--- src/rtl/gas_link_pkg.sv ---
// rtl/gas_link_pkg.sv - gas code and signature table shared by both ends of the gas-detector link
package gas_link_pkg;

  localparam int SIG_LEN = 8;

  typedef enum logic [2:0] {
    GAS_NONE    = 3'd0,
    GAS_METHANE = 3'd1,
    GAS_CO      = 3'd2,
    GAS_LPG     = 3'd3,
    GAS_H2S     = 3'd4
  } gas_code_e;

  localparam logic [SIG_LEN-1:0] SIG_METHANE = 8'b1010_1001;
  localparam logic [SIG_LEN-1:0] SIG_CO      = 8'b1100_0101;
  localparam logic [SIG_LEN-1:0] SIG_LPG     = 8'b1110_0011;
  localparam logic [SIG_LEN-1:0] SIG_H2S     = 8'b1001_1011;

  typedef struct packed {
    logic               supported;
    logic [SIG_LEN-1:0] signature;
  } sig_entry_t;

  typedef enum logic [1:0] {
    ST_IDLE = 2'd0,
    ST_SEND = 2'd1,
    ST_GAP  = 2'd2
  } ser_state_e;

  function automatic sig_entry_t sig_lookup(input logic [2:0] code);
    sig_entry_t e;
    case (code)
      GAS_METHANE: e = '{supported: 1'b1, signature: SIG_METHANE};
      GAS_CO:      e = '{supported: 1'b1, signature: SIG_CO};
      GAS_LPG:     e = '{supported: 1'b1, signature: SIG_LPG};
      GAS_H2S:     e = '{supported: 1'b1, signature: SIG_H2S};
      default:     e = '{supported: 1'b0, signature: '0};
    endcase
    return e;
  endfunction

endpackage

--- src/rtl/gas_signature_serializer.sv ---
// rtl/gas_signature_serializer.sv - serialises a gas code's signature MSB first, followed by a zero gap
module gas_signature_serializer
  import gas_link_pkg::*;
#(
  parameter int SIG_W      = 8,
  parameter int GAP_CYCLES = 4
) (
  input  logic       clk,
  input  logic       arst,
  input  logic [2:0] code_in,
  input  logic       code_valid,
  output logic       code_ready,
  output logic       dout,
  output logic       busy,
  output logic       done,
  output logic       err
);

  localparam int CNT_W = $clog2(SIG_W);

  ser_state_e             state_q, state_d;
  logic [SIG_W-1:0]       shreg_q, shreg_d;
  logic [CNT_W-1:0]       bit_cnt_q, bit_cnt_d;
  logic [3:0]             gap_cnt_q, gap_cnt_d;
  logic                   armed_q;
  logic                   dout_q, dout_d;
  logic                   busy_q, busy_d;
  logic                   done_q, done_d;
  logic                   err_q, err_d;
  logic                   ready_q, ready_d;
  sig_entry_t             entry;
  logic                   accept;

  assign entry  = sig_lookup(code_in);
  // armed_q blocks an accept on the first edge after reset release
  assign accept = armed_q && code_valid && (state_q == ST_IDLE);

  always_comb begin
    state_d   = state_q;
    shreg_d   = shreg_q;
    bit_cnt_d = bit_cnt_q;
    gap_cnt_d = gap_cnt_q;
    dout_d    = 1'b0;
    busy_d    = 1'b0;
    done_d    = 1'b0;
    err_d     = 1'b0;
    ready_d   = 1'b0;
    case (state_q)
      ST_IDLE: begin
        ready_d = 1'b1;
        if (accept) begin
          if (entry.supported) begin
            shreg_d   = SIG_W'(entry.signature);
            bit_cnt_d = CNT_W'(SIG_W - 1);
            state_d   = ST_SEND;
            ready_d   = 1'b0;
          end else begin
            err_d = 1'b1;
          end
        end
      end
      ST_SEND: begin
        dout_d  = shreg_q[SIG_W-1];
        busy_d  = 1'b1;
        shreg_d = {shreg_q[SIG_W-2:0], 1'b0};
        if (bit_cnt_q == '0) begin
          gap_cnt_d = 4'(GAP_CYCLES - 1);
          state_d   = ST_GAP;
        end else begin
          bit_cnt_d = bit_cnt_q - 1'b1;
        end
      end
      ST_GAP: begin
        busy_d = 1'b1;
        if (gap_cnt_q == 4'd0) begin
          done_d  = 1'b1;
          ready_d = 1'b1;
          state_d = ST_IDLE;
        end else begin
          gap_cnt_d = gap_cnt_q - 4'd1;
        end
      end
      default: begin
        ready_d = 1'b1;
        state_d = ST_IDLE;
      end
    endcase
  end

  always_ff @(posedge clk or negedge arst) begin
    if (!arst) begin
      state_q   <= ST_IDLE;
      shreg_q   <= '0;
      bit_cnt_q <= '0;
      gap_cnt_q <= '0;
      armed_q   <= 1'b0;
      dout_q    <= 1'b0;
      busy_q    <= 1'b0;
      done_q    <= 1'b0;
      err_q     <= 1'b0;
      ready_q   <= 1'b1;
    end else begin
      state_q   <= state_d;
      shreg_q   <= shreg_d;
      bit_cnt_q <= bit_cnt_d;
      gap_cnt_q <= gap_cnt_d;
      armed_q   <= 1'b1;
      dout_q    <= dout_d;
      busy_q    <= busy_d;
      done_q    <= done_d;
      err_q     <= err_d;
      ready_q   <= ready_d;
    end
  end

  assign code_ready = ready_q;
  assign dout       = dout_q;
  assign busy       = busy_q;
  assign done       = done_q;
  assign err        = err_q;

endmodule

--- config.mk ---
export PLATFORM = ihp-sg13g2
export DESIGN_NAME = gas_signature_serializer
export DESIGN_NICKNAME = d
export VERILOG_FILES = /design/src/rtl/gas_link_pkg.sv /design/src/rtl/gas_signature_serializer.sv
export SDC_FILE = /design/constraint.sdc
export NUM_CORES = 1
export LEC_CHECK = 0
export BUFFER_PORTS_ARGS = -buffer_cell sg13g2_buf_2
export CAP_MARGIN = 15
export CORE_MARGIN = 20
export CORE_UTILIZATION = 50
export CTS_BUF_LIST = sg13g2_buf_4 sg13g2_buf_8
export CTS_CLUSTER_DIAMETER = 60
export DETAILED_ROUTE_END_ITERATION = 8
export PLACE_DENSITY = 0.73
export SLEW_MARGIN = 10
export SYNTH_ARGS = -nofsm -noshare
export SYNTH_HDL_FRONTEND = slang
export SYNTH_SLANG_ARGS = --single-unit
--- constraint.sdc ---
create_clock -name clk -period 1 [get_ports clk]
set_clock_uncertainty 0.1 [all_clocks]
set_input_delay 0.1 -clock clk [delete_from_list [all_inputs] [get_ports clk]]
set_output_delay 0.1 -clock clk [all_outputs]
set_load 0.01 [all_outputs]
Word level (Yosys, flattened, before mapping)

Index checks and enable logic that the tools add are counted.
Widths: inputs -> output; s select.

Word-level logic and storage cells: 61
Output and inout port bits: 5
Bits of input ports: 6
Register bits: 23

Add/sub/neg operators: 2
Reductions and logical operators: 12
Equality and inequality tests: 12
Multiplexer cells: 25

Operator list:

| kind                | count |
|---|---|
| $pmux 9 s4          | 1 |
| $mux 8              | 2 |
| $pmux 8 s2          | 1 |
| $ne 2x2->1 const B  | 6 |
| $mux 3              | 3 |
| $mux 1              | 8 |
| $mux 2              | 4 |
| $mux 4              | 2 |
| $pmux 4 s2          | 1 |
| $reduce_and 4->1    | 2 |
| $eq 3x2->1 const B  | 2 |
| $pmux 2 s3          | 1 |
| $pmux 3 s2          | 1 |
| $reduce_and 3->1    | 2 |
| $logic_not 4->1     | 1 |
| $reduce_bool 2->1   | 2 |
| $sub 4x1->4 const B | 1 |
| $eq 3x1->1 const B  | 1 |
| $eq 3x3->1 const B  | 1 |
| $logic_not 3->1     | 1 |
| $pmux 1 s3          | 1 |
| $sub 3x1->3 const B | 1 |
| $eq 2x1->1 const B  | 1 |
| $eq 2x2->1 const B  | 1 |
| other kinds (3)     | 4 |

Longest topological paths before layout

Gate-level depths: netlist of run 1.

Depth after elaboration: 5
Mapped depth: 5
Mapped depth without buffers: 4

Worst setup path after synthesis of run 1

Ideal clock, no wire load.

Path kind: reg2reg
From: reg state_q[1]
To: reg gap_cnt_q[0]
Period minus slack after synthesis: 920 ps
Library setup time: 122 ps
Slack: 80 ps
Cell stages (with the launch flop): 6
Path buffers: 1
Required time: 778 ps
Data arrival time: 697 ps
Cell sequence: dfrbpq_1 -> nand2b_1 -> buf_4 -> nor3_2 -> or2_2 -> mux2_1

Longest elaborated chain between the ends: 3
Elaborated cells between the ends (all ways): 7
Those cells by class: 4 x eq/ne; 1 x mux; 2 x reduce/logical

RTL lines:

| item                                                      | line                            | text |
|---|---|---|
| from (decl)                                               | gas_signature_serializer.sv:21  | `ser_state_e state_q, state_d;` |
| from (signal assigned)                                    | gas_signature_serializer.sv:103 | `state_q <= state_d;` |
| $eq 2x2->1 or $eq 2x1->1 (tied branches)                  | gas_signature_serializer.sv:48  | `case (state_q)` |
| $ne 2x2->1 (no line) or $reduce_bool 2->1 (tied branches) | n/a                             |  |
| $reduce_and 3->1 (no line)                                | n/a                             |  |
| to (signal assigned)                                      | gas_signature_serializer.sv:106 | `gap_cnt_q <= gap_cnt_d;` |
| to (decl)                                                 | gas_signature_serializer.sv:24  | `logic [3:0] gap_cnt_q, gap_cnt_d;` |

Several ways; a longest one is shown, not always the timed one.
A chain may end at the register's enable or synchronous reset.

Worst setup path in the final report of run 1

From: reg state_q[0]
To: reg shreg_q[4]

Longest elaborated chain between the ends: 4
Elaborated cells between the ends (all ways): 8
Those cells by class: 3 x eq/ne; 1 x mux; 4 x reduce/logical

RTL lines:

| item                       | line                                                           | text |
|---|---|---|
| $logic_not 2->1            | gas_signature_serializer.sv:36, gas_signature_serializer.sv:48 |  |
| $logic_and 1x1->1          | gas_signature_serializer.sv:36                                 | `assign accept = armed_q && code_valid && (state_q == ST_IDLE);` |
| $ne 2x2->1 (no line)       | n/a                                                            |  |
| $reduce_and 3->1 (no line) | n/a                                                            |  |
| to (signal assigned)       | gas_signature_serializer.sv:104                                | `shreg_q <= shreg_d;` |
| to (decl)                  | gas_signature_serializer.sv:22                                 | `logic [SIG_W-1:0] shreg_q, shreg_d;` |

Several ways; a longest one is shown, not always the timed one.

==> results of run 1 <==
==> through the flow <==
step	setup slack (ns)	utilization
final	0.02890	0.6088
after floorplan	0.08031	-
after global placement	0.04988	0.5730
after detailed placement	0.01832	0.5730
after global routing	-0.01763	0.6088
after CTS	0.01091	0.5935
==> sequential cells by signal (all words and copies together) (netlist names) <==
name,count
busy,1
gap_cnt_q,4
armed_q,1
err,1
shreg_q,8
bit_cnt_q,3
dout,1
state_q,2
code_ready,1
done,1
==> metal layers <==
| metal | track usage | vias up |
|---|---|---|
| Metal4 | 0 | 0 |
| Metal1 | - | 487 |
| Metal5 | 0 | - |
| Metal2 | 0.1159 | 412 |
| Metal3 | 0.06922 | 26 |
==> what timing repair did <==
item	in CTS	in global routing
gates resized for setup	0	7
setup buffers	0	6
endpoints found under the setup margin	0	15
==> cell families (layout without fill, tap and decap cells) <==
family,count (synthesis),count (layout),share of synthesized area
AND/OR/NAND/NOR,47,47,0.2213
AO/OA/AOI/OAI,28,28,0.1363
flip-flops,23,23,0.5610
buffers and inverters,16,51,0.05421
XOR/XNOR,2,2,0.01446
other,1,1,0.003614
multiplexers,1,1,0.009034
==> report_power, final <==
| part | switching (W) | internal, W | total (W) |
|---|---|---|---|
| logic | 0.000470 | 0.000416 | 0.000886 |
| registers | 0.000150 | 0.00176 | 0.00191 |
| clock network | 0.000192 | 0.000187 | 0.000379 |
| total | 0.000812 | 0.00236 | 0.00317 |
==> worst register-to-register path: stages (launching register included) <==
cell,delay [ns]
dfrbpq_2,0.21
nor2_2,0.11
buf_1,0.11
buf_1,0.07
nand3b_1,0.11
a22oi_1,0.10
o21ai_1,0.06
==> layout make-up <==
cell class              count  area share
clock buffers               5     0.03135
clock inverters             1    0.002351
inverters                  13     0.03056
multi-input cells          78      0.3331
flip-flops and latches     23      0.4882
tie cells                   1    0.003135
repair buffers             32      0.1113
==> Yosys cell counts <==
library cell / count
or3_1: 2
xor2_1: 2
or2_2: 2
nand4_1: 2
nand2_1: 9
dfrbpq_1: 23
buf_2: 1
buf_4: 2
a22oi_1: 6
nor3_2: 1
nor3_1: 1
nor2b_1: 2
mux2_1: 1
nand2b_1: 3
a21o_1: 1
inv_1: 13
and2_1: 5
a221oi_1: 1
a21oi_1: 7
nor4_2: 1
nor2_1: 7
nand3b_1: 3
nor2_2: 1
tiehi: 1
o21ai_1: 13
nand3_1: 8
==> how the worst min path moves through the flow <==
stage	slack [ns]	from	endpoint
CTS	0.04	arst	gap_cnt_q[3]$_DFFE_PN0P_
finish	0.04	arst	gap_cnt_q[3]$_DFFE_PN0P_
global route	0.04	arst	gap_cnt_q[3]$_DFFE_PN0P_
floorplan	0.1	arst	armed_q$_DFF_PN0_
global placement	0.17	shreg_q[7]$_DFFE_PN0P_	dout$_DFF_PN0_
detailed placement	0.18	shreg_q[7]$_DFFE_PN0P_	dout$_DFF_PN0_
==> cells in the final DEF (no fill, tap or decap), types with 3 or more instances in the layout <==
cell type / Yosys / routed
dfrbpq_1: 23 / 21
buf_1: 0 / 18
inv_1: 13 / 14
buf_2: 1 / 14
o21ai_1: 13 / 13
nand2_1: 9 / 9
nand3_1: 8 / 8
nor2_1: 7 / 7
a21oi_1: 7 / 7
a22oi_1: 6 / 6
buf_4: 2 / 5
and2_1: 5 / 4
nand2b_1: 3 / 3
nand3b_1: 3 / 3
==> results.md, run 1 <==
- RD Place Congestion: around 0.46
- Cell mode on critical path: buf_1
- Final Cycle Share: 0.9711
- Buf+Inv Stages, Crit Path: 2
- Ant diodes: 0
- F_max: 1.030 GHz
- Final Instance Count excl. Fillers: 153
- Die height: slightly above 100 um
- Routed wl Metal4: 144 um
- Clock Latency Late Sink: approximately 0.19 ns
- Initial antenna violation count: 0
- PortBufs: 10
- Finished Cell Area: around 2300 um2
- Largest cells by area after synthesis: dfrbpq_1, o21ai_1, nand3_1
- Filler cells: approximately 200
- Post-DP Area: about 2200 um2
- Fin Setup TNS: 0 ns
- Routed length on Metal2: around 1700 um
- Vias per inst: a little over 6
- Cell Area, Synth: 2009 um2
- Drt pass-1 iters: 4
- Initial core utilization: 0.5281
- Largest net degree at the start of global routing: 9
- Die footprint: approximately 11000 um2
- Final nets: 160
- Flip-flop and latch area: between 1000 and 1500 um2
- Worst R2R End: shreg_q[4]$_DFFE_PN0P_
- Highest metal layer with signal wires: Metal4
- Setup violators final: 0
- CTS Hold Bufs: 0
- Worst r2r src: state_q[0]$_DFFE_PN0P_
- CTS tree: built
- Die X: approximately 100 um
- Worst Path Max Fanout: 6
- CTS Root Cell: buf_4
- Wire per inst: ~21 um
- Share of layout cells above drive strength 1: 0.1830
- Footprint of the multi-input gates: between 700 and 800 um2
- Row cnt: 16
- Dpl hpwl: roughly 2400 um
- Slowest stage cell, crit path: dfrbpq_2
- Final hold violation count: 0
- Capturing element type of the critical path: flop
- Post-synthesis sequential area ratio: 0.5610
- CP peak stage delay: 0.21 ns
- DR iter-0 viols: 64
- Critical Path End: shreg_q[4]$_DFFE_PN0P_
- Largest delay share family, worst path: simple AND/OR/NAND/NOR gates
- Area share of the largest cell type after synthesis: 0.5610
- Hold slack final: a little under 0.04 ns
- Reg2reg path depth: 6
- R2r setup slk: just under 0.03 ns
- Slew Limit Fails: 0
- Area Growth Syn to Fin: 15.27%
- Crit-path cells: nor2_2, buf_1, buf_1, nand3b_1, a22oi_1, o21ai_1
- Synthesized flop and latch total: 23
- Worst rel slew slack: 0.9260
- Worst vdd ir: 14260 uV
- Reg clk slew, reported paths: roughly 0.050 ns
- Number of global-route vias before repair: 930
- Hold WC Path Type: in -> async
- Number of max-cap violations: 0
- Cell variety after synth: 26
- Worst Path Required: 0.97 ns
- Leak: 103.6 nW
- Outcome: completed
- CP Data Arrival Time: roughly 0.94 ns
- Final min period: between 0.9 and 1 ns
- Total power: around 0.0032 W
- CTS sink cnt: 23
- P per Cell Area: 1370 nW/um2
- Placed cell count: between 100 and 150
- Syn_area_per_cell: ~17 um2
- Post-Route WL: about 3200 um
- RSZ-0062 raised after global routing: yes
- Cells after Synth: between 100 and 150
- Tap cell count: 0
- Syn_nets: 124
- GRT Residual Overflow: 0
- Kind of critical path: reg -> reg
- IO Count: 11
- Slew @ Worst Pin: around 0.19 ns
- Metal3 routed WL: roughly 1300 um
- Synth area leader: dfrbpq_1
- CP startpoint: state_q[0]$_DFFE_PN0P_
- Max-fanout violation count: 0
- Via Count: around 930
- H-Tree Depth: 2
- YS warnings: 1
- First-pass GRT wire length: ~5300 um
- Antenna-violating nets left: 0
- DRC: 0
- Total CTS buffers: 5
- Core footprint: around 3800 um2
- WP depth: 6
- Overall global routing resource usage: 0.04474
- CTS max path bufs: 2
- Worst setup SP type: flop
No activity file was read; power rests on OpenSTA's default activity.
==> run 2: changes to the inputs <==
Settings changed: PLACE_DENSITY 0.73 to 0.7.
Clock period 1 ns to 0.9 ns, I/O delays scaled along.
==> results.md, run 2 (synthesis results as in run 1) <==
- Outcome: complete, but fails checks
- Failing checks: setup timing
- CTS max path bufs: 2
- CP Data Arrival Time: about 0.89 ns
- Filler cells: 190
- Capturing element type of the critical path: flop
- Placed cell count: 154
- Number of global-route vias before repair: roughly 950
- RD Place Congestion: roughly 0.46
- CTS sink cnt: 23
- GRT Residual Overflow: 0
- Die height: between 100 and 150 um
- Tap cell count: 0
- Slowest stage cell, crit path: dfrbpq_1
- IO Count: 11
- Post-DP Area: 2299 um2
- Flip-flop and latch area: 1132 um2
- Pre-CTS setup slack: -0.05985 ns
- Max-fanout violation count: 0
- F_max: approximately 1.1 GHz
- Post-Route WL: about 3300 um
- Worst vdd ir: about 24000 uV
- Row cnt: 16
- Worst setup SP type: flop
- CTS Hold Bufs: 0
- Final nets: 175
- Drt pass-1 iters: 4
- Number of max-cap violations: 0
- Max FFs per register: 8
- Die X: between 100 and 150 um
- Worst rel slew slack: 0.9444
- PortBufs: 10
- Final min period: ~0.91 ns
- Via Count: 943
- Commonest non-fill, non-tap cell in the layout: buf_1
- Highest-count cells in the layout ignoring fill and taps: buf_1, dfrbpq_1, buf_2
- Area Growth Syn to Fin: 22.85%
- CTS Root Cell: buf_4
- Final Cycle Share: 1.015
- DR iter-0 viols: 74
- Clock Latency Late Sink: approximately 0.19 ns
- Hold WC Path Type: in -> async
- Wire per inst: between 15 and 20 um
- Metal4 GRT Util: 0
- Vias per inst: 5.547
- CTS tree: built
- Reg clk slew, reported paths: approximately 0.050 ns
- Most flop-heavy register: shreg_q
- Die footprint: ~11000 um2
- Initial antenna violation count: 0
- Slew Limit Fails: 0
- Final hold violation count: 0
- Ant diodes: 0
- Hold slack final: roughly 0.031 ns
- Worst Path Required: a little under 0.9 ns
- GR Util Metal2: 0.1287
- Biggest regs: shreg_q (8), gap_cnt_q (4), bit_cnt_q (3)
- Overall global routing resource usage: 0.04689
- P per Cell Area: 1484 nW/um2
- RSZ-0062 raised after global routing: yes
- Worst Path Max Fanout: 5
- Leak: 96.87 nW
- Largest net degree at the start of global routing: 9
- Total CTS buffers: 5
- Dpl hpwl: approximately 2500 um
- Setup slack after layout: -0.01345 ns
- Crit-path cells: and2_2, and2_1, a221oi_1, a21o_1
- Footprint of the multi-input gates: between 700 and 800 um2
- Core footprint: between 3000 and 4000 um2
- GRT busiest layer: Metal2
- First-pass GRT wire length: ~5500 um
- Initial core utilization: 0.5281
- Setup violators final: 4
- Finished Cell Area: ~2500 um2
- Kind of critical path: reg -> reg
- Final Instance Count excl. Fillers: 170
- Share of layout cells above drive strength 1: 0.2118
- Metal3 GRT Util: 0.06719
- Slew @ Worst Pin: between 0.1 and 0.15 ns
- DRC: 0
- Antenna-violating nets left: 0
- CP peak stage delay: between 0.15 and 0.2 ns
- H-Tree Depth: 2
==> run 2: layer usage <==
metal	wire, um	vias up
Metal5	0	-
Metal2	1892	410
Metal3	1361	10
Metal1	-	523
Metal4	43	0
==> run 2: timing repair <==
| action | 4_1_cts | 5_1_grt |
|---|---|---|
| gates resized for setup | 5 | 2 |
| pin swaps | 11 | 6 |
| setup endpoints to repair | 11 | 17 |
| setup buffers | 7 | 2 |
==> run 2: path summary, 6_finish.rpt <==
path,depth (start not counted),to,start,slack (ns)
worst max-delay path,4,shreg_q[2]$_DFFE_PN0P_,armed_q$_DFF_PN0_,-0.01
worst min-delay path,1,gap_cnt_q[3]$_DFFE_PN0P_,arst,0.03
worst max register to register,4,shreg_q[2]$_DFFE_PN0P_,armed_q$_DFF_PN0_,-0.01
worst min register to register,1,dout$_DFF_PN0_,shreg_q[7]$_DFFE_PN0P_,0.18
max in group asynchronous,2,state_q[0]$_DFFE_PN0P_,arst,0.46
min in group clk,3,err$_DFF_PN0_,code_in[1],0.07
==> run 2: cell type report <==
type | count | area share
clock inverter | 3 | 0.006618
tie | 1 | 0.002941
timing repair buffer | 47 | 0.1574
clock buffer | 5 | 0.02941
multi-input combinational | 78 | 0.3162
sequential | 23 | 0.4588
inverter | 13 | 0.02868
==> run 2: worst max-delay path: cells and delay by family, from the launching register on <==
kind            cells  cell delay (ns)
compound gates      2             0.29
simple gates        2             0.21
flops               1             0.19
==> run 2: where the power goes <==
| group | internal (W) | switching, W |
|---|---|---|
| sequential | 0.00195 | 0.000128 |
| clock | 0.000215 | 0.000222 |
| combinational | 0.000543 | 0.000598 |
| total | 0.00271 | 0.000948 |
==> run 2: metrics by stage <==
stage	utilization	TNS (ns)	power, W
CTS	0.6436	-0.06131	0.003649
global route	0.6489	-0.7775	0.003875
detailed placement	0.6045	-0.2514	0.003147
finish	0.6489	-0.03860	0.003661
floorplan	-	0	0.002762
global placement	0.6045	-0.006589	0.003108
==> run 3: changes to the inputs <==
Settings changed: SETUP_SLACK_MARGIN set to 0.4.
==> results.md, run 3 (synthesis results as in run 1) <==
- RD Place Congestion: ~0.5
- Fin Setup TNS: -0.4457 ns
- Outcome: complete, but fails checks
- Via Count: approximately 1000
- Clock Latency Late Sink: roughly 0.19 ns
- Slowest stage cell, crit path: dfrbpq_2
- CTS Hold Bufs: 0
- Total CTS buffers: 5
- Placed cell count: about 150
- Die footprint: 10690 um2
- Antenna-violating nets left: 0
- Die height: approximately 100 um
- Worst R2R End: gap_cnt_q[1]$_DFFE_PN0P_
- Row cnt: 16
- Most flop-heavy register: shreg_q
- Final min period: 0.9627 ns
- Final Instance Count excl. Fillers: around 180
- Number of max-cap violations: 0
- Die X: 103.4 um
- Dpl hpwl: roughly 2400 um
- DR iter-0 viols: 82
- Vias per inst: 5.609
- CTS tree: built
- Reg clk slew, reported paths: around 0.04 ns
- GRT Residual Overflow: 0
- Largest net degree at the start of global routing: 9
- Capturing element type of the critical path: flop
- Area Growth Syn to Fin: 27.46%
- H-Tree Depth: 2
- CP peak stage delay: ~0.21 ns
- Biggest regs: shreg_q (8), gap_cnt_q (4), bit_cnt_q (3)
- PortBufs: 10
- CP Data Arrival Time: between 0.9 and 1 ns
- Tap cell count: 0
- P per Cell Area: 1481 nW/um2
- Slew @ Worst Pin: around 0.15 ns
- DRC: 0
- Routed wl Metal4: around 76 um
- Worst rel slew slack: 0.9386
- Commonest non-fill, non-tap cell in the layout: buf_1
- Leak: 92.44 nW
- Metal3 routed WL: roughly 1500 um
- Number of global-route vias before repair: between 900 and 1000
- Util after Layout: 0.6732
- IO Count: 11
- Post-Route WL: 3475 um
- Core footprint: around 3800 um2
- Worst setup SP type: flop
- Total power: ~0.0038 W
- Setup slack after layout: -0.06268 ns
- Wire per inst: slightly below 20 um
- Highest metal layer with signal wires: Metal4
- Max FFs per register: 8
- Setup violators final: 13
- RSZ-0062 raised after global routing: yes
- CP startpoint: state_q[0]$_DFFE_PN0P_
- Final nets: between 150 and 200
- Buf+Inv Stages, Crit Path: 3
- Filler cells: between 150 and 200
- Kind of critical path: reg -> reg
- Largest delay share family, worst path: buffers and inverters
- Worst Path Max Fanout: 5
- Worst r2r src: state_q[0]$_DFFE_PN0P_
- R2r setup slk: -0.06 ns
- Worst Path Required: around 0.87 ns
- Share of layout cells above drive strength 1: 0.2235
- Failing checks: setup timing
- First-pass GRT wire length: approximately 5700 um
- Drt pass-1 iters: 4
- CTS sink cnt: 23
- F_max: slightly above 1 GHz
- Final hold violation count: 0
- Cell mode on critical path: buf_1
- Final Cycle Share: 1.070
- Initial core utilization: 0.5281
- Crit-path cells: buf_1, nand2b_2, buf_1, nor2_2, buf_2, o21ai_1, nand2_1
- Initial antenna violation count: 0
- Reg2reg path depth: 7
- Overall global routing resource usage: 0.04787
- CTS max path bufs: 2
- Slew Limit Fails: 0
- Max-fanout violation count: 0
- CTS Root Cell: buf_4
- Highest-count cells in the layout ignoring fill and taps: buf_1, dfrbpq_1, inv_1
- Routed length on Metal2: just under 2000 um
- Hold WC Path Type: in -> async
- Ant diodes: 0
- Worst vdd ir: between 20000 and 25000 uV
-- run 3: where the power goes --
part,total [W],internal [W],switching [W]
sequential,0.00209,0.00196,0.000138
combinational,0.00126,0.000627,0.000635
clock,0.000436,0.000215,0.000221
total,0.00379,0.00280,0.000994
-- run 3: cell type report --
class                      count  area [um2]  share of cell area
inverter                      13       70.76             0.02764
tie                            1       7.258            0.002835
timing repair buffer          56       464.5              0.1814
clock inverter                 3       16.33            0.006378
clock buffer                   5       72.58             0.02835
multi-input combinational     78       794.7              0.3104
sequential                    23        1134              0.4429
-- run 3: through the flow --
step                hold slack, ns  setup slack [ns]  instance area [um2]
floorplan                  0.08701           0.02281                 2032
global placement            0.1670       -0.00007333                 2308
detailed placement          0.1692          -0.01555                 2308
CTS                        0.03867          -0.02071                 2497
global route               0.04531           -0.1139                 2560
finish                     0.04432          -0.06268                 2560
-- run 3: routing by layer --
| layer | GRT usage | up-vias |
|---|---|---|
| Metal4 | 0 | 0 |
| Metal2 | 0.1255 | 449 |
| Metal1 | - | 539 |
| Metal3 | 0.07296 | 16 |
| Metal5 | 0 | - |
-- run 3: repair_timing --
item / 4_1_cts / 5_1_grt
setup buffers: 11 / 6
gates resized for setup: 4 / 6
pin swaps: 6 / 6
endpoints found under the setup margin: 27 / 27
-- run 3: worst reg2reg max path: stages, from the launching register on --
cell and delay [ns]:
dfrbpq_2 0.21, buf_1 0.08, nand2b_2 0.10, buf_1 0.08, nor2_2 0.03, buf_2 0.08
o21ai_1 0.09, nand2_1 0.06
-- run 3: worst max path at each step --
stage                                          end  slack (ns)  cells after the start
after floorplan           gap_cnt_q[0]$_DFFE_PN0P_        0.02                      5
after global placement    gap_cnt_q[0]$_DFFE_PN0P_    -0.00007                      4
after detailed placement    shreg_q[6]$_DFFE_PN0P_       -0.02                      5
after CTS                   shreg_q[6]$_DFFE_PN0P_       -0.02                      5
after global routing        shreg_q[6]$_DFFE_PN0P_       -0.11                      5
final                     gap_cnt_q[1]$_DFFE_PN0P_       -0.06                      7
